<file path="src/rtl/li_ram_reader.sv">
// Burst read initiator for the latency-insensitive RAM: turns (addr, len) commands into
// in-order read requests and forwards the responses as a valid/ready stream with a last marker.
module li_ram_reader #(
    parameter int ADDR_WIDTH      = 8,
    parameter int DATA_WIDTH      = 16,
    parameter int MAX_OUTSTANDING = 4
) (
    input  logic                  clk,
    input  logic                  rst,
    input  logic [ADDR_WIDTH-1:0] cmd_addr_in,
    input  logic [ADDR_WIDTH:0]   cmd_len_in,
    input  logic                  cmd_valid_in,
    output logic                  cmd_ready_out,
    output logic [ADDR_WIDTH-1:0] rd_req_addr_out,
    output logic                  rd_req_valid_out,
    input  logic                  rd_req_ready_in,
    input  logic [DATA_WIDTH-1:0] rd_resp_data_in,
    input  logic                  rd_resp_valid_in,
    output logic                  rd_resp_ready_out,
    output logic [DATA_WIDTH-1:0] out_data_out,
    output logic                  out_last_out,
    output logic                  out_valid_out,
    input  logic                  out_ready_in,
    output logic                  busy_out,
    output logic                  done_out
);

    localparam int OC_W  = $clog2(MAX_OUTSTANDING + 1);
    localparam int LEN_W = ADDR_WIDTH + 1;

    typedef enum logic {
        IDLE = 1'b0,
        RUN  = 1'b1
    } state_t;

    state_t                state_reg, state_next;
    logic [ADDR_WIDTH-1:0] addr_reg, addr_next;
    logic [LEN_W-1:0]      req_left_reg, req_left_next;
    logic [LEN_W-1:0]      resp_left_reg, resp_left_next;
    logic [OC_W-1:0]       outstanding_reg, outstanding_next;
    logic                  done_reg, done_next;

    logic run;
    logic cmd_fire;
    logic req_fire;
    logic resp_fire;

    assign run      = (state_reg == RUN);
    assign cmd_fire = cmd_valid_in && !run;

    // Request issue stalls once MAX_OUTSTANDING reads are in flight, so output
    // backpressure propagates to the RAM instead of dropping returned data.
    assign rd_req_valid_out = run && (req_left_reg != '0)
                              && (outstanding_reg < OC_W'(MAX_OUTSTANDING));
    assign rd_req_addr_out  = addr_reg;
    assign req_fire         = rd_req_valid_out && rd_req_ready_in;

    // Response path is pure wiring gated by RUN; no register is added.
    assign out_valid_out     = run && rd_resp_valid_in;
    assign out_data_out      = rd_resp_data_in;
    assign rd_resp_ready_out = run && out_ready_in;
    assign out_last_out      = run && (resp_left_reg == LEN_W'(1));
    assign resp_fire         = rd_resp_valid_in && rd_resp_ready_out;

    assign cmd_ready_out = !run;
    assign busy_out      = run;
    assign done_out      = done_reg;

    always_ff @(posedge clk) begin
        if (rst) begin
            state_reg       <= IDLE;
            addr_reg        <= '0;
            req_left_reg    <= '0;
            resp_left_reg   <= '0;
            outstanding_reg <= '0;
            done_reg        <= 1'b0;
        end else begin
            state_reg       <= state_next;
            addr_reg        <= addr_next;
            req_left_reg    <= req_left_next;
            resp_left_reg   <= resp_left_next;
            outstanding_reg <= outstanding_next;
            done_reg        <= done_next;
        end
    end

    always_comb begin
        state_next       = state_reg;
        addr_next        = addr_reg;
        req_left_next    = req_left_reg;
        resp_left_next   = resp_left_reg;
        outstanding_next = outstanding_reg;
        done_next        = 1'b0;

        case (state_reg)
            IDLE: begin
                if (cmd_fire) begin
                    if (cmd_len_in == '0) begin
                        done_next = 1'b1;
                    end else begin
                        addr_next        = cmd_addr_in;
                        req_left_next    = cmd_len_in;
                        resp_left_next   = cmd_len_in;
                        outstanding_next = '0;
                        state_next       = RUN;
                    end
                end
            end
            RUN: begin
                if (req_fire) begin
                    addr_next     = addr_reg + ADDR_WIDTH'(1);
                    req_left_next = req_left_reg - LEN_W'(1);
                end
                outstanding_next = outstanding_reg + OC_W'(req_fire) - OC_W'(resp_fire);
                if (resp_fire) begin
                    resp_left_next = resp_left_reg - LEN_W'(1);
                    if (resp_left_reg == LEN_W'(1)) begin
                        state_next = IDLE;
                        done_next  = 1'b1;
                    end
                end
            end
            default: state_next = IDLE;
        endcase
    end

endmodule

</file>
<file path="config.mk">
export PLATFORM = ihp-sg13g2
export DESIGN_NAME = li_ram_reader
export DESIGN_NICKNAME = d
export VERILOG_FILES = /design/src/rtl/li_ram_reader.sv
export SDC_FILE = /design/constraint.sdc
export NUM_CORES = 1
export LEC_CHECK = 0
export BUFFER_PORTS_ARGS = -buffer_cell sg13g2_buf_2
export CAP_MARGIN = 25
export CORE_ASPECT_RATIO = 1.25
export CORE_MARGIN = 24
export CORE_UTILIZATION = 31
export CTS_CLUSTER_DIAMETER = 150
export DETAILED_ROUTE_END_ITERATION = 7
export MAX_ROUTING_LAYER = Metal4
export PLACE_DENSITY = 0.53
export SYNTH_ARGS = -nofsm -noshare
export SYNTH_HDL_FRONTEND = slang
export SYNTH_SLANG_ARGS = --single-unit
export TNS_END_PERCENT = 50
</file>
<file path="constraint.sdc">
create_clock -name clk -period 1.77 [get_ports clk]
set_clock_uncertainty 0.05 [all_clocks]
set_input_delay 0.2655 -clock clk [delete_from_list [all_inputs] [get_ports clk]]
set_output_delay 0.2655 -clock clk [all_outputs]
set_load 0.02 [all_outputs]
</file>
<file path="ihp-sg13g2_excerpts/config.mk">
# Excerpt of ihp-sg13g2/config.mk
# A value set with ?= is a default, which the design's own settings replace.
export DONT_USE_CELLS += \
sg13g2_lgcp_1 \
sg13g2_sighold \
sg13g2_slgcp_1 \
sg13g2_dfrbp_2
export CORE_MARGIN ?= 17.5
export PLACE_DENSITY ?= 0.65
export MIN_ROUTING_LAYER    ?= Metal2
export MAX_ROUTING_LAYER    ?= Metal5
</file>
<file path="ihp-sg13g2_excerpts/tech.lef">
# Excerpt of ihp-sg13g2/lef/sg13g2_tech.lef
LAYER Metal2
  TYPE ROUTING ;
  DIRECTION VERTICAL ;
  PITCH 0.48 ;
  WIDTH 0.20 ;
END Metal2
LAYER Metal3
  TYPE ROUTING ;
  DIRECTION HORIZONTAL ;
  PITCH 0.42 ;
  WIDTH 0.20 ;
END Metal3
LAYER Metal4
  TYPE ROUTING ;
  DIRECTION VERTICAL ;
  PITCH 0.48 ;
  WIDTH 0.20 ;
END Metal4
LAYER Metal5
  TYPE ROUTING ;
  DIRECTION HORIZONTAL ;
  PITCH 0.42 ;
  WIDTH 0.20 ;
END Metal5
# Excerpt of ihp-sg13g2/lef/sg13g2_stdcell.lef
SITE CoreSite
  CLASS CORE ;
  SIZE 0.48 BY 3.78 ;
END CoreSite
</file>
<file path="ihp-sg13g2_excerpts/setRC.tcl">
# Excerpt of ihp-sg13g2/setRC.tcl
# kohm/um and pF/um, for estimates until the routed wires are extracted.
set_layer_rc -layer Metal2 -resistance 2.53519E-03 -capacitance 1.69121E-04
set_layer_rc -layer Metal3 -resistance 1.54329E-03 -capacitance 1.82832E-04
set_layer_rc -layer Metal4 -resistance 6.31424E-04 -capacitance 1.66454E-04
set_layer_rc -layer Metal5 -resistance 6.84051E-04 -capacitance 8.57431E-05
set_wire_rc -signal -resistance 2.07259E-03 -capacitance 1.73072E-04
set_wire_rc -clock -resistance 2.48603E-03 -capacitance 1.44812E-04
</file>
<file path="ihp-sg13g2_excerpts/cells.lib">
/* Parts of the Liberty data used for synthesis and timing (excerpt, values as in the source). It
   holds, for a selection of cell families, the type with the most total area after synthesis of the
   first run. It also covers part of the worst setup path after synthesis of the first run. Some of
   that path's arcs have their delay table, with only the index points near the path's slews and
   loads. Where several tables fit an arc's edges, the slowest sets its delay; tables that set no
   delay on this path are left out. Further tables are examples, with their first few index points
   only. Everything else is left out. */
/* ihp-sg13g2/lib/sg13g2_stdcell_typ_1p20V_25C.lib */
library (sg13g2_stdcell_typ_1p20V_25C) {
  delay_model : table_lookup;
  capacitive_load_unit (1,pf);
  leakage_power_unit : "1pW";
  time_unit : "1ns";
  voltage_unit : "1V";
  nom_temperature : 25;
  nom_voltage : 1.2;
  operating_conditions (sg13g2_stdcell_typ_1p20V_25C) {
    process : 1;
    temperature : 25;
    voltage : 1.2;
  }
  lu_table_template (TIMING_DELAY_7x7ds1) {
    variable_1 : input_net_transition;
    variable_2 : total_output_net_capacitance;
  }
  power_lut_template (passive_POWER_7x1ds1) {
    variable_1 : input_transition_time;
  }
  cell (sg13g2_a21oi_1) {
    area : 9.072;
    cell_leakage_power : 114.477;
    pin (Y) {
      direction : "output";
      function : "!((A1*A2)+B1)";
    }
    pin (A1) {
      direction : "input";
      capacitance : 0.00301392;
    }
    pin (A2) {
      direction : "input";
      capacitance : 0.00304949;
    }
    pin (B1) {
      direction : "input";
      capacitance : 0.00287829;
    }
  }
  cell (sg13g2_a22oi_1) {
    area : 10.8486;
    pin (Y) {
      direction : "output";
      function : "!((A1*A2)+(B1*B2))";
      timing () {
        related_pin : "B2";
        timing_sense : negative_unate;
        timing_type : combinational;
        when : "(A1 * !A2)";
        cell_rise (TIMING_DELAY_7x7ds1) {
          index_1 ("0.0186, 0.0966");
          index_2 ("0.001, 0.0234");
          values ( \
            "0.0488768, 0.181292", \
            "0.0767183, 0.216653" \
          );
        }
      }
    }
    pin (A1) {
      direction : "input";
      capacitance : 0.00310361;
    }
    pin (A2) {
      direction : "input";
      capacitance : 0.00309569;
    }
    pin (B1) {
      direction : "input";
      capacitance : 0.00303787;
    }
    pin (B2) {
      direction : "input";
      capacitance : 0.00301539;
    }
  }
  cell (sg13g2_buf_4) {
    area : 14.5152;
    pin (X) {
      direction : "output";
      function : "A";
      timing () {
        related_pin : "A";
        timing_sense : positive_unate;
        timing_type : combinational;
        cell_fall (TIMING_DELAY_7x7ds1) {
          index_1 ("0.0186, 0.0966");
          index_2 ("0.001, 0.0936");
          values ( \
            "0.0624446, 0.126646", \
            "0.0998451, 0.165055" \
          );
        }
      }
    }
    pin (A) {
      direction : "input";
      capacitance : 0.00370215;
    }
  }
  cell (sg13g2_dfrbpq_1) {
    area : 48.9888;
    cell_leakage_power : 510.516;
    pin (Q) {
      direction : "output";
      function : "IQ";
      timing () {
        related_pin : "CLK";
        timing_sense : non_unate;
        timing_type : rising_edge;
        cell_fall (TIMING_DELAY_7x7ds1) {
          index_1 ("0.0186, 0.0966, 0.174");
          index_2 ("0.001, 0.0234, 0.039");
          values ( \
            "0.154285, 0.209118, 0.243731", \
            "0.191894, 0.246853, 0.281603", \
            "0.217177, 0.272107, 0.306819" \
          );
        }
      }
    }
    pin (CLK) {
      direction : "input";
      capacitance : 0.00276968;
      internal_power () {
        rise_power (passive_POWER_7x1ds1) {
          index_1 ("0.0186, 0.0966");
          values ( \
            "0.0110468, 0.0106605" \
          );
        }
      }
    }
    pin (D) {
      direction : "input";
      capacitance : 0.00141962;
    }
    pin (RESET_B) {
      direction : "input";
      capacitance : 0.00508666;
    }
    ff (IQ,IQN) {
      clear : "RESET_B'";
      clocked_on : "CLK";
      next_state : "D";
    }
  }
  cell (sg13g2_o21ai_1) {
    area : 9.072;
    cell_leakage_power : 126.64;
    pin (Y) {
      direction : "output";
      function : "!((A1+A2)*B1)";
      timing () {
        related_pin : "A1";
        timing_sense : negative_unate;
        timing_type : combinational;
        cell_fall (TIMING_DELAY_7x7ds1) {
          index_1 ("0.0186, 0.0966, 0.174");
          index_2 ("0.001, 0.0234, 0.039");
          values ( \
            "0.0463427, 0.141384, 0.206096", \
            "0.0732122, 0.176555, 0.241735", \
            "0.089886, 0.206298, 0.274053" \
          );
        }
      }
    }
    pin (A1) {
      direction : "input";
      capacitance : 0.00337155;
    }
    pin (A2) {
      direction : "input";
      capacitance : 0.0033406;
    }
    pin (B1) {
      direction : "input";
      capacitance : 0.00320963;
    }
  }
  cell (sg13g2_or4_1) {
    area : 14.5152;
    pin (X) {
      direction : "output";
      function : "(A+B+C+D)";
      timing () {
        related_pin : "A";
        timing_sense : positive_unate;
        timing_type : combinational;
        cell_fall (TIMING_DELAY_7x7ds1) {
          index_1 ("0.0186, 0.0966");
          index_2 ("0.001, 0.0234, 0.039");
          values ( \
            "0.186325, 0.273292, 0.314355", \
            "0.21251, 0.299456, 0.341238" \
          );
        }
      }
    }
    pin (A) {
      direction : "input";
      capacitance : 0.00258785;
    }
    pin (B) {
      direction : "input";
      capacitance : 0.00249715;
    }
    pin (C) {
      direction : "input";
      capacitance : 0.00246439;
    }
    pin (D) {
      direction : "input";
      capacitance : 0.00238229;
    }
  }
}
</file>
# Word level (Yosys, flattened, before mapping)

Cells that the tools add are included.

Register bits: 31
Bits of input ports: 39
Output and inout port bits: 31
Word-level logic and storage cells: 55

Eq/ne operators: 5
Muxes and demuxes: 23
Reduce and logical (&&, ||, !) cells: 14
Add/subtract/negate cells: 5
Bitwise gates (word level): 1
$lt $le $gt $ge: 1

Operators with widths:

| operator              | count |
|---|---|
| $mux W9               | 4 |
| $pmux W9 S2           | 2 |
| $mux W8               | 3 |
| $sub A9 B1 Y9 const B | 2 |
| $pmux W8 S2           | 1 |
| $eq A9 B1 Y1 const B  | 1 |
| $logic_not A9 Y1      | 1 |
| $reduce_bool A9 Y1    | 1 |
| $add A8 B1 Y8 const B | 1 |
| $logic_and A1 B1 Y1   | 8 |
| $mux W1               | 8 |
| $mux W3               | 2 |
| $pmux W3 S2           | 1 |
| $reduce_and A3 Y1     | 2 |
| $ne A2 B1 Y1 const B  | 2 |
| $ne A2 B2 Y1 const B  | 2 |
| $pmux W1 S2           | 2 |
| $add A3 B1 Y3         | 1 |
| $lt A3 B3 Y1 const B  | 1 |
| $sub A3 B1 Y3         | 1 |
| $reduce_and A2 Y1     | 1 |
| $logic_not A1 Y1      | 1 |
| $not A1 Y1            | 1 |

# Logic depth before layout (Yosys ltp)

Gate-level depths: netlist of the first run.

Depth in word-level cells: 7
Depth in mapped cells: 8
Mapped depth without buffers: 5

# Worst setup path before layout of the first run

Ideal clock, no wire load.

Path type: flip-flop to flip-flop
Start: register req_left_reg[0]
End: register addr_reg[4], in the netlist rd_req_addr_out[4]
Setup slack: 466 ps
Library setup time: 128 ps
Path buffers: 3
Period minus slack after synthesis: 1304 ps
Data required time: 1592 ps
Cell stages (with the launch flop): 9
Arrival: 1126 ps
Cells stage by stage: dfrbpq_1 > or4_1 > or4_1 > buf_4 > a22oi_1 > buf_4 > buf_8 > o21ai_1 > a21oi_2

Cells in the longest elaborated chain, start to end: 6

RTL lines:

| element                            | RTL line | source |
|---|---|---|
| start, declared                    | 38       | `logic [LEN_W-1:0] req_left_reg, req_left_next;` |
| start signal, assigned             | 80       | `req_left_reg <= req_left_next;` |
| $reduce_bool A9 Y1                 | 53       | `assign rd_req_valid_out = run && (req_left_reg != '0)` |
| $logic_and A1 B1 Y1                | 53       |  |
| $logic_and A1 B1 Y1                | 54       | `&& (outstanding_reg < OC_W'(MAX_OUTSTANDING));` |
| $logic_and A1 B1 Y1                | 56       | `assign req_fire = rd_req_valid_out && rd_req_ready_in;` |
| $ne A2 B1 Y1 (no source line)      | --       |  |
| $reduce_and A3 Y1 (no source line) | --       |  |
| end signal, assigned               | 79       | `addr_reg <= addr_next;` |
| end, declared                      | 37       | `logic [ADDR_WIDTH-1:0] addr_reg, addr_next;` |

Every way passes these cells.
A chain may end at the register's enable or synchronous reset.

# Worst setup path in the final report of the first run

Start: register req_left_reg[0]
End: register addr_reg[5], in the netlist rd_req_addr_out[5]

Same word-level chain as after synthesis.

# The excerpt's cells in the synthesized netlist of the first run

Cells by type:

| cell                          | count | total area (µm²) |
|---|---|---|
| dfrbpq_1                      | 31    | 1518.7 |
| o21ai_1                       | 32    | 290.3 |
| a21oi_1                       | 25    | 226.8 |
| buf_4                         | 4     | 58.1 |
| or4_1                         | 4     | 58.1 |
| a22oi_1                       | 1     | 10.8 |
| types not in the excerpt (29) | 189   | 1928.7 |
| total                         | 286   | 4091.4 |

# Cell delays on the worst setup path before layout of the first run

Ideal clock, no wire load.

Path type: flip-flop to flip-flop
Clock arrival at the launching flip-flop: 0.0000 ns

Arcs:

| cell     | pins     | transitions  | input transition (ns) | fanout | load capacitance (pF) | arc delay (ns) | arrival at the output (ns) |
|---|---|---|---|---|---|---|---|
| dfrbpq_1 | CLK -> Q | rise -> fall | 0.0000                | 7      | 0.0200                | 0.1917         | 0.1917 |
| or4_1    | A -> X   | fall -> fall | 0.0688                | 3      | 0.0083                | 0.2316         | 0.4232 |
| or4_1    | C -> X   | fall -> fall | 0.0590                | 1      | 0.0036                | 0.1894         | 0.6126 |
| buf_4    | A -> X   | fall -> fall | 0.0439                | 7      | 0.0196                | 0.0875         | 0.7002 |
| a22oi_1  | B2 -> Y  | fall -> rise | 0.0307                | 1      | 0.0039                | 0.0702         | 0.7704 |
| buf_4    | A -> X   | rise -> rise | 0.0741                | 6      | 0.0336                | 0.1274         | 0.8979 |
| buf_8    | A -> X   | rise -> rise | 0.0518                | 10     | 0.0346                | 0.0852         | 0.9831 |
| o21ai_1  | A1 -> Y  | rise -> fall | 0.0320                | 1      | 0.0060                | 0.0725         | 1.0556 |
| a21oi_2  | A2 -> Y  | fall -> rise | 0.0702                | 1      | 0.0014                | 0.0705         | 1.1260 |

Arrival: 1.1260 ns
Data required time: 1.5925 ns
Setup slack: 0.4664 ns

==> impl_metrics.sql, run 1 <==
INSERT INTO impl_metrics (metric_group, metric, value, unit) VALUES
('cts', 'clockRootBuffer', 'buf_4', ''),
('critical_path', 'path_cells', 'or4_1, or4_1, a22oi_1, buf_4, buf_1, o21ai_1, a21oi_2', ''),
('cells_and_area', 'postLayoutCoreUtil', '0.358', ''),
('cts', 'cts_tree', 'done', ''),
('route', 'drt-vias-per-instance', '5.98', ''),
('power_and_ir_drop', 'worst_voltage_drop_across_the_vdd_grid', '3.92', 'mV'),
('synthesis', 'yosysUniqueCellTypes', '35', ''),
('synthesis', 'syn-instance-count', '286', ''),
('grt', 'via_count_of_the_first_global_routing_pass', '2185', ''),
('sta', 'holdWs', '0.182', 'ns'),
('power_and_ir_drop', 'power.density_cell_area', '377', 'nW/um^2'),
('sta', 'pins_over_their_fanout_limit', '0', ''),
('synthesis', 'synth_area', '4090', 'sq um'),
('placement', 'hpwlAfterDp', '6.93', 'mm'),
('synthesis', 'biggest_area_consumer_among_synthesized_cells', 'dfrbpq_1', ''),
('route', 'postRouteWirelength', '8.57', 'mm'),
('floorplan', 'fp.coreArea', '12800', 'sq um'),
('cts', 'clk_pin_slew', '0.04', 'ns'),
('synthesis', 'synth_largest_type_area_fraction', '0.371', ''),
('route', 'num_vias', '2129', ''),
('cells_and_area', 'final_net_count', '396', ''),
('cts', 'postCtsSetupRepairBufs', '0', ''),
('critical_path', 'critical_path_required', '1.82', 'ns'),
('synthesis', 'synthTopCellsByArea', 'dfrbpq_1, o21ai_1, a21oi_1', ''),
('critical_path', 'crit_top_cell', 'or4_1', ''),
('placement', 'gpl.final_weighted_congestion', '0.627', ''),
('floorplan', 'die_area', '26600', 'sq um'),
('route', 'drtAntennaViolNets', '0', ''),
('critical_path', 'setup.worst_path.start_class', 'flip-flop', ''),
('critical_path', 'criticalPathCategory', 'reg2reg', ''),
('flow_run', 'count_of_maximum_capacitance_violations', '0', ''),
('sta', 'period_needed', '1.56', 'ns'),
('sta', 'hold_viol_final', '0', ''),
('sta', 'timing.fmax', '642', 'MHz'),
('synthesis', 'yosys_warnings', '1', ''),
('critical_path', 'worst-path-max-fanout', '8', ''),
('sta', 'worstMarginPinSlew', '0.368', 'ns'),
('cells_and_area', 'layout.filler_cells', '894', ''),
('cts', 'maximum_buffer_depth_of_the_clock_tree', '2', ''),
('floorplan', 'dieHeight', '176', 'um'),
('sta', 'setup_repair_after_global_routing_missed_its_margin', 'no', ''),
('floorplan', 'top_level_ports', '70', ''),
('sta', 'fin_setup_tns', '0', 'ns'),
('grt', 'grt_max_degree', '9', ''),
('cells_and_area', 'antenna-diode-count', '0', ''),
('grt', 'overflow', '0', ''),
('sta', 'report.final.slew_viol_count', '0', ''),
('route', 'initialDrtViolationCount', '57', ''),
('floorplan', 'placement_rows', '33', ''),
('critical_path', 'end_kind', 'flip-flop', ''),
('floorplan', 'die_boundary_width', '151', 'um'),
('placement', 'postPlaceCellArea', '4460', 'sq um'),
('route', 'firstDrtPassIters', '4', ''),
('synthesis', 'ys_seq_elements', '31', ''),
('cells_and_area', 'synthToLayoutAreaGrowth', '12.2', '%'),
('power_and_ir_drop', 'p_leak', '521', 'nW'),
('cells_and_area', 'final_area', '4590', 'sq um'),
('route', 'routed_wire_per_std_cell', '24.1', 'um'),
('synthesis', 'syn_area_per_cell', '14.3', 'sq um'),
('synthesis', 'yosysSeqAreaShare', '0.371', ''),
('floorplan', 'tapCellCount', '0', ''),
('sta', 'fin_crit_sh', '0.880', ''),
('grt', 'grt_pass1_wl', '13.6', 'mm'),
('cts', 'numClockSinks', '31', ''),
('power_and_ir_drop', 'report.power.total', '0.00173', 'W'),
('cts', 'holdBufCountCts', '0', ''),
('placement', 'io_buffers', '37', ''),
('worst_hold_path', 'timing.hold.worst.class', 'in2reg', ''),
('cells_and_area', 'layout.area.seq', '1520', 'sq um'),
('sta', 'timing.slew.headroom', '0.853', ''),
('grt', 'antenna_found_initial', '0', ''),
('cts', 'ctsHtreeMaxLevel', '3', ''),
('cells_and_area', 'drive_above_1_share', '0.199', ''),
('cts', 'clk_latency', '0.23', 'ns'),
('sta', 'setup_viol', '0', ''),
('grt', 'globalRouteTotalUtil', '0.0637', ''),
('cts', 'cts-resized-gates', '0', ''),
('cts', 'numCtsBuffers', '9', ''),
('critical_path', 'timing.critical_path.arrival', '1.61', 'ns'),
('floorplan', 'initial_util', '0.319', ''),
('critical_path', 'worst_path_max_delay_cell', 'or4_1', ''),
('critical_path', 'cp_slowest_stage_delay', '0.29', 'ns'),
('status', 'status', 'finished clean', ''),
('route', 'drc_viols', '0', ''),
('cells_and_area', 'multi_input_area', '2130', 'sq um');
kinds of logic after synthesis:
family | count (synthesis) | synth area share
compound gates | 88 | 0.231
simple gates | 123 | 0.285
buf+inv | 42 | 0.106
flops | 31 | 0.371
other cells | 1 | 0.00177
mux | 1 | 0.00443
worst paths after layout:
check / slack (ns) / endpoint / cells past startpoint / startpoint
hold / removal: 0.18 / done_out$_SDFF_PP0_ / 2 / rst
hold reg to reg: 0.27 / resp_left_reg[5]$_SDFFE_PP0P_ / 2 / resp_left_reg[5]$_SDFFE_PP0P_
setup reg to reg: 0.21 / rd_req_addr_out[5]$_SDFFE_PP0P_ / 7 / req_left_reg[0]$_SDFFE_PP0P_
setup / recovery: 0.21 / rd_req_addr_out[5]$_SDFFE_PP0P_ / 7 / req_left_reg[0]$_SDFFE_PP0P_
worst max-delay path, delay by kind of cell, from the launching register on:
family                 cells  cell delay [ns]
AOI/OAI and AO/OA          3             0.31
DFF                        1             0.23
buffers and inverters      2             0.30
and+or+nand+nor            2             0.54
metal layers:
metal	track usage	up-vias	wire [um]
Metal1	-	1119	-
Metal2	0.103	965	3970
Metal3	0.0826	45	4430
Metal4	0.000855	0	177
Metal5	-	-	0
Yosys cell counts, drive strengths merged:
cell type / number
nand2b: 12
o21ai: 32
and2: 11
nand3: 6
and4: 2
dfrbpq: 31
nor4: 6
nand2: 22
tiehi: 1
nor2: 20
mux2: 1
inv: 9
buf: 31
nand3b: 4
or3: 6
nor3: 7
a221oi: 3
dlygate4sd2: 2
nor2b: 9
and3: 4
nand4: 4
a22oi: 1
a21o: 13
a21oi: 39
or4: 4
or2: 6
metrics by stage:
stage | setup WS, ns | std cells
3_3_place_gp | 0.263 | 346
3_5_place_dp | 0.237 | 346
6_report | 0.213 | 356
2_1_floorplan | 0.466 | 316
5_1_grt | 0.0968 | 356
4_1_cts | 0.223 | 356
placed cells by master (no fill, tap or decap), types with 9 or more instances in the layout:
cell type  Yosys  layout
buf_2          2      37
nand2_1       22      22
a21o_1         9       9
a21oi_1       25      25
nor2_1        20      20
dfrbpq_1      31      31
tiehi          1      31
a21oi_2       14      14
inv_1          9      10
and2_1        11      11
nor2b_1        9       9
nand2b_1      12      12
buf_4          4      10
o21ai_1       32      32
buf_1         19      25
cell type report:
cell class	instances	area share
clock buffer	9	0.0284
sequential	31	0.331
timing repair buffer	63	0.116
inverter	9	0.0107
tie	31	0.0490
clock inverter	1	0.00119
multi-input combinational	212	0.464
report_power, final:
part / switching (W) / total, W / internal (W)
Clock: 0.000171 / 0.000359 / 0.000187
Sequential: 0.0000387 / 0.00105 / 0.00102
Combinational: 0.000185 / 0.000319 / 0.000134
Note: power is estimated with default switching activity, not from simulation.
==> run 2, diff against run 1 <==
Settings changed: CORE_MARGIN 24 to default, CORE_UTILIZATION 31 to 45, PLACE_DENSITY 0.53 to 0.72.
==> impl_metrics.sql, run 2 (same netlist as run 1, synthesis figures left out) <==
INSERT INTO impl_metrics (metric_group, metric, value, unit) VALUES
('critical_path', 'worst_path_max_delay_cell', 'or4_1', ''),
('flow_run', 'count_of_maximum_capacitance_violations', '0', ''),
('critical_path', 'setup.worst_path.start_class', 'flip-flop', ''),
('route', 'routed_wire_per_std_cell', '21.4', 'um'),
('sta', 'fin_crit_sh', '0.883', ''),
('sta', 'report.final.slew_viol_count', '0', ''),
('cts', 'clk_pin_slew', '0.04', 'ns'),
('cells_and_area', 'multi_input_area', '2130', 'sq um'),
('cts', 'clk_latency', '0.22', 'ns'),
('worst_hold_path', 'timing.hold.worst.class', 'in2reg', ''),
('route', 'drtAntennaViolNets', '0', ''),
('cts', 'ctsHtreeMaxLevel', '3', ''),
('cts', 'numCtsBuffers', '9', ''),
('critical_path', 'path_cells', 'or4_1, or4_1, a22oi_1, buf_2, buf_1, o21ai_1, a21oi_2', ''),
('power_and_ir_drop', 'worst_voltage_drop_across_the_vdd_grid', '2.29', 'mV'),
('cells_and_area', 'final_common_cell', 'buf_2', ''),
('route', 'num_vias', '2117', ''),
('floorplan', 'die_boundary_width', '120', 'um'),
('cts', 'cts_tree', 'done', ''),
('cts', 'maximum_buffer_depth_of_the_clock_tree', '2', ''),
('route', 'postRouteWirelength', '7.58', 'mm'),
('critical_path', 'end_kind', 'flip-flop', ''),
('critical_path', 'crit_top_cell', 'or4_1', ''),
('sta', 'worstMarginPinSlew', '0.369', 'ns'),
('cells_and_area', 'synthToLayoutAreaGrowth', '11.9', '%'),
('grt', 'antenna_found_initial', '0', ''),
('sta', 'pins_over_their_fanout_limit', '0', ''),
('cells_and_area', 'layout.area.seq', '1520', 'sq um'),
('route', 'total_metal3_wirelength_after_detailed_routing', '3.48', 'mm'),
('grt', 'grt_max_degree', '9', ''),
('route', 'firstDrtPassIters', '4', ''),
('critical_path', 'cp_num_buf_inv', '2', ''),
('grt', 'via_count_of_the_first_global_routing_pass', '2096', ''),
('critical_path', 'criticalPathCategory', 'reg2reg', ''),
('cells_and_area', 'layout.filler_cells', '532', ''),
('route', 'metal4_length', '329', 'um'),
('route', 'initialDrtViolationCount', '203', ''),
('sta', 'setup_viol', '0', ''),
('floorplan', 'placement_rows', '27', ''),
('critical_path', 'critical_path_required', '1.82', 'ns'),
('floorplan', 'dieHeight', '142', 'um'),
('placement', 'gpl.final_weighted_congestion', '0.642', ''),
('floorplan', 'die_area', '17000', 'sq um'),
('placement', 'hpwlAfterDp', '6.02', 'mm'),
('cells_and_area', 'antenna-diode-count', '0', ''),
('critical_path', 'cp_slowest_stage_delay', '0.28', 'ns'),
('cells_and_area', 'final_cell_mix', 'buf_2, o21ai_1, dfrbpq_1, tiehi, a21oi_1', ''),
('status', 'status', 'finished clean', ''),
('sta', 'timing.slew.headroom', '0.853', ''),
('route', 'drt-metal2-wl', '3.77', 'mm'),
('cts', 'holdBufCountCts', '0', ''),
('floorplan', 'initial_util', '0.472', ''),
('grt', 'grt_pass1_wl', '12.3', 'mm'),
('cts', 'clockRootBuffer', 'buf_4', ''),
('sta', 'period_needed', '1.56', 'ns'),
('critical_path', 'timing.critical_path.arrival', '1.61', 'ns'),
('route', 'drt-vias-per-instance', '5.96', ''),
('cts', 'numClockSinks', '31', ''),
('sta', 'fin_setup_tns', '0', 'ns'),
('grt', 'overflow', '0', ''),
('power_and_ir_drop', 'p_leak', '271', 'nW'),
('sta', 'hold_viol_final', '0', ''),
('sta', 'timing.fmax', '640', 'MHz'),
('cells_and_area', 'postLayoutCoreUtil', '0.528', ''),
('floorplan', 'tapCellCount', '0', ''),
('power_and_ir_drop', 'power.density_cell_area', '375', 'nW/um^2'),
('floorplan', 'top_level_ports', '70', ''),
('placement', 'io_buffers', '37', ''),
('cells_and_area', 'final_net_count', '395', ''),
('route', 'drc_viols', '0', ''),
('critical_path', 'path_delay_family', 'simple AND/OR/NAND/NOR gates', ''),
('grt', 'globalRouteTotalUtil', '0.0890', ''),
('floorplan', 'fp.coreArea', '8670', 'sq um'),
('cells_and_area', 'drive_above_1_share', '0.200', ''),
('critical_path', 'worst-path-max-fanout', '8', ''),
('sta', 'setup_repair_after_global_routing_missed_its_margin', 'no', '');
## run 2: what timing repair did
action / CTS / global route
setup buffers: 0 / 2
endpoints found under the setup margin: 0 / 5
resized for setup: 0 / 0
## run 2: power breakdown
part / switching, W / internal, W
Clock: 0.000162 / 0.000187
Combinational: 0.000180 / 0.000133
Sequential: 0.0000397 / 0.00102
Total: 0.000382 / 0.00134
## run 2: metal layers
layer | part of all wire | track usage
Metal5 | 0 | -
Metal4 | 0.043 | 0
Metal3 | 0.46 | 0.104
Metal2 | 0.50 | 0.159
## run 2: path summary, 6_finish.rpt
| path | from | end | slack (ns) | cells after the start |
|---|---|---|---|---|
| min | rst | req_left_reg[1]$_SDFFE_PP0P_ | 0.17 | 2 |
| max | req_left_reg[0]$_SDFFE_PP0P_ | rd_req_addr_out[5]$_SDFFE_PP0P_ | 0.21 | 7 |
| min reg2reg | resp_left_reg[5]$_SDFFE_PP0P_ | resp_left_reg[5]$_SDFFE_PP0P_ | 0.27 | 2 |
| max reg2reg | req_left_reg[0]$_SDFFE_PP0P_ | rd_req_addr_out[5]$_SDFFE_PP0P_ | 0.21 | 7 |
## run 2: layout make-up
cell class,count,area share
Clock buffer,9,0.0285
Tie cell,31,0.0491
Sequential cell,31,0.332
Inverter,9,0.0107
Timing Repair Buffer,62,0.113
Multi-Input combinational cell,212,0.466
Clock inverter,1,0.00119
## run 2: stage by stage
step	instances	hold slack, ns	worst slack (ns)	power [W]	area, sq um
5_1_grt	355	0.154	0.0777	0.00180	4580
3_5_place_dp	343	0.259	0.130	0.00137	4430
4_1_cts	353	0.156	0.118	0.00173	4560
2_1_floorplan	316	0.229	0.466	0.00133	4310
6_report	355	0.165	0.206	0.00172	4580
3_3_place_gp	343	0.260	0.163	0.00137	4430
## run 2: worst register-to-register path: cells and delay by family (launching register included)
kind                   cells  stage delay, ns
and+or+nand+nor            2            0.53
AOI/OAI and AO/OA          3            0.33
DFF                        1            0.22
buffers and inverters      2            0.31
==> run 3, diff against run 2 <==
Settings changed: CORE_MARGIN from default to 20.
==> impl_metrics.sql, run 3 (same netlist as run 1, synthesis figures left out) <==
INSERT INTO impl_metrics (metric_group, metric, value, unit) VALUES
('sta', 'setup_repair_after_global_routing_missed_its_margin', 'no', ''),
('route', 'routed_wire_per_std_cell', '22.0', 'um'),
('placement', 'io_buffers', '37', ''),
('floorplan', 'fp.coreArea', '8670', 'sq um'),
('power_and_ir_drop', 'p_leak', '271', 'nW'),
('sta', 'layout_setup_ws', '0.180', 'ns'),
('flow_run', 'count_of_maximum_capacitance_violations', '0', ''),
('critical_path', 'cp_slowest_stage_delay', '0.30', 'ns'),
('floorplan', 'tapCellCount', '0', ''),
('cells_and_area', 'final_common_cell', 'buf_2', ''),
('worst_hold_path', 'worst_hold_path.endpoint', 'req_left_reg[6]$_SDFFE_PP0P_', ''),
('critical_path', 'end_kind', 'flip-flop', ''),
('worst_hold_path', 'timing.hold.worst.class', 'in2reg', ''),
('cts', 'numCtsBuffers', '9', ''),
('floorplan', 'die_boundary_width', '125', 'um'),
('critical_path', 'crit_top_cell', 'or4_1', ''),
('cells_and_area', 'antenna-diode-count', '0', ''),
('critical_path', 'r2r-end', 'rd_req_addr_out[7]$_SDFFE_PP0P_', ''),
('sta', 'pins_over_their_fanout_limit', '0', ''),
('critical_path', 'worst_reg2reg_setup_slack', '0.18', 'ns'),
('critical_path', 'worstSetupPathDepth', '7', ''),
('route', 'metal4_length', '211', 'um'),
('power_and_ir_drop', 'power.density_cell_area', '375', 'nW/um^2'),
('critical_path', 'path_delay_family', 'simple AND/OR/NAND/NOR gates', ''),
('critical_path', 'path_cells', 'or4_1, or4_1, a22oi_1, buf_2, buf_1, o21ai_1, a21oi_2', ''),
('critical_path', 'crit_path_start', 'req_left_reg[0]$_SDFFE_PP0P_', ''),
('grt', 'antenna_found_initial', '0', ''),
('floorplan', 'placement_rows', '27', ''),
('critical_path', 'critical_path_required', '1.81', 'ns'),
('sta', 'worstMarginPinSlew', '0.375', 'ns'),
('cts', 'clk_pin_slew', '0.04', 'ns'),
('floorplan', 'initial_util', '0.472', ''),
('cts', 'ctsHtreeMaxLevel', '3', ''),
('route', 'num_vias', '2116', ''),
('critical_path', 'worst-path-max-fanout', '8', ''),
('placement', 'dp_slack', '0.137', 'ns'),
('worst_hold_path', 'hold_start', 'rst', ''),
('cts', 'numClockSinks', '31', ''),
('cells_and_area', 'layout.filler_cells', '519', ''),
('critical_path', 'cp_num_buf_inv', '2', ''),
('cells_and_area', 'final_cell_mix', 'buf_2, o21ai_1, dfrbpq_1, tiehi, a21oi_1', ''),
('cts', 'cts_tree', 'done', ''),
('critical_path', 'setup.worst_path.start_class', 'flip-flop', ''),
('grt', 'grt_pass1_wl', '12.5', 'mm'),
('sta', 'hold_viol_final', '0', ''),
('cells_and_area', 'postLayoutCoreUtil', '0.529', ''),
('route', 'initialDrtViolationCount', '155', ''),
('cts', 'maximum_buffer_depth_of_the_clock_tree', '2', ''),
('grt', 'overflow', '0', ''),
('cts', 'cts-resized-gates', '0', ''),
('route', 'drtAntennaViolNets', '0', ''),
('floorplan', 'top_level_ports', '70', ''),
('cts', 'clk_latency', '0.22', 'ns'),
('critical_path', 'worst_path_max_delay_cell', 'or4_1', ''),
('cells_and_area', 'final_net_count', '396', ''),
('critical_path', 'criticalPathCategory', 'reg2reg', ''),
('cts', 'holdBufCountCts', '0', ''),
('sta', 'setup_viol', '0', ''),
('cells_and_area', 'drive_above_1_share', '0.202', ''),
('sta', 'timing.fmax', '629', 'MHz'),
('cts', 'clockRootBuffer', 'buf_4', ''),
('route', 'firstDrtPassIters', '4', ''),
('route', 'total_metal3_wirelength_after_detailed_routing', '3.67', 'mm'),
('critical_path', 'worst_r2r_startpoint', 'req_left_reg[0]$_SDFFE_PP0P_', ''),
('critical_path', 'r2r_cells', '7', ''),
('floorplan', 'dieHeight', '147', 'um'),
('sta', 'fin_setup_tns', '0', 'ns'),
('placement', 'hpwlAfterDp', '6.17', 'mm'),
('sta', 'timing.slew.headroom', '0.851', ''),
('grt', 'globalRouteTotalUtil', '0.0840', ''),
('floorplan', 'die_area', '18400', 'sq um'),
('route', 'postRouteWirelength', '7.82', 'mm'),
('route', 'drt-metal2-wl', '3.94', 'mm'),
('route', 'drt-vias-per-instance', '5.94', ''),
('sta', 'report.final.slew_viol_count', '0', ''),
('placement', 'gpl.final_weighted_congestion', '0.656', ''),
('power_and_ir_drop', 'worst_voltage_drop_across_the_vdd_grid', '3.73', 'mV'),
('status', 'status', 'finished clean', ''),
('grt', 'grt_max_degree', '9', ''),
('worst_hold_path', 'whs_path_depth', '2', ''),
('critical_path', 'timing.critical_path.arrival', '1.63', 'ns'),
('cells_and_area', 'synthToLayoutAreaGrowth', '12.2', '%'),
('route', 'drc_viols', '0', ''),
('grt', 'via_count_of_the_first_global_routing_pass', '2126', ''),
('sta', 'period_needed', '1.59', 'ns'),
('sta', 'fin_crit_sh', '0.899', '');
-- run 3: how the worst max path moves through the flow --
stage / endpoint / slack [ns]
final: rd_req_addr_out[7]$_SDFFE_PP0P_ / 0.18
after global routing: rd_req_addr_out[4]$_SDFFE_PP0P_ / 0.06
after CTS: rd_req_addr_out[0]$_SDFFE_PP0P_ / 0.11
after detailed placement: rd_req_addr_out[0]$_SDFFE_PP0P_ / 0.14
after global placement: rd_req_addr_out[0]$_SDFFE_PP0P_ / 0.18
after floorplan: rd_req_addr_out[4]$_SDFFE_PP0P_ / 0.47
-- run 3: through the flow --
step                      cells  total power (W)  area, sq um  hold WS, ns
after global routing        356          0.00180         4590        0.143
after detailed placement    343          0.00138         4430        0.263
after floorplan             316          0.00133         4310        0.229
after CTS                   353          0.00173         4570        0.148
after global placement      343          0.00137         4430        0.257
final                       356          0.00172         4590        0.156
-- run 3: metal layers --
metal	global-route usage	part of all wire
Metal5	-	0
Metal2	0.148	0.50
Metal4	0.00128	0.027
Metal3	0.0980	0.47
-- run 3: report_power, final --
part,internal [W],switching (W)
Sequential,0.00102,0.0000399
Combinational,0.000134,0.000184
Clock,0.000187,0.000159
-- run 3: final cells by class --
| type | count | area, sq um | share of cell area |
|---|---|---|---|
| Multi-Input combinational cell | 212 | 2130 | 0.465 |
| Clock inverter | 1 | 5.44 | 0.00119 |
| Timing Repair Buffer | 63 | 528 | 0.115 |
| Inverter | 9 | 49.0 | 0.0107 |
| Tie cell | 31 | 225 | 0.0490 |
| Clock buffer | 9 | 131 | 0.0285 |
| Sequential cell | 31 | 1520 | 0.331 |
-- run 3: what timing repair did --
action / 4_1_cts / 5_1_grt
hold endpoints to repair: 0 / 0
setup endpoints to repair: 0 / 6
setup buffers: 0 / 3
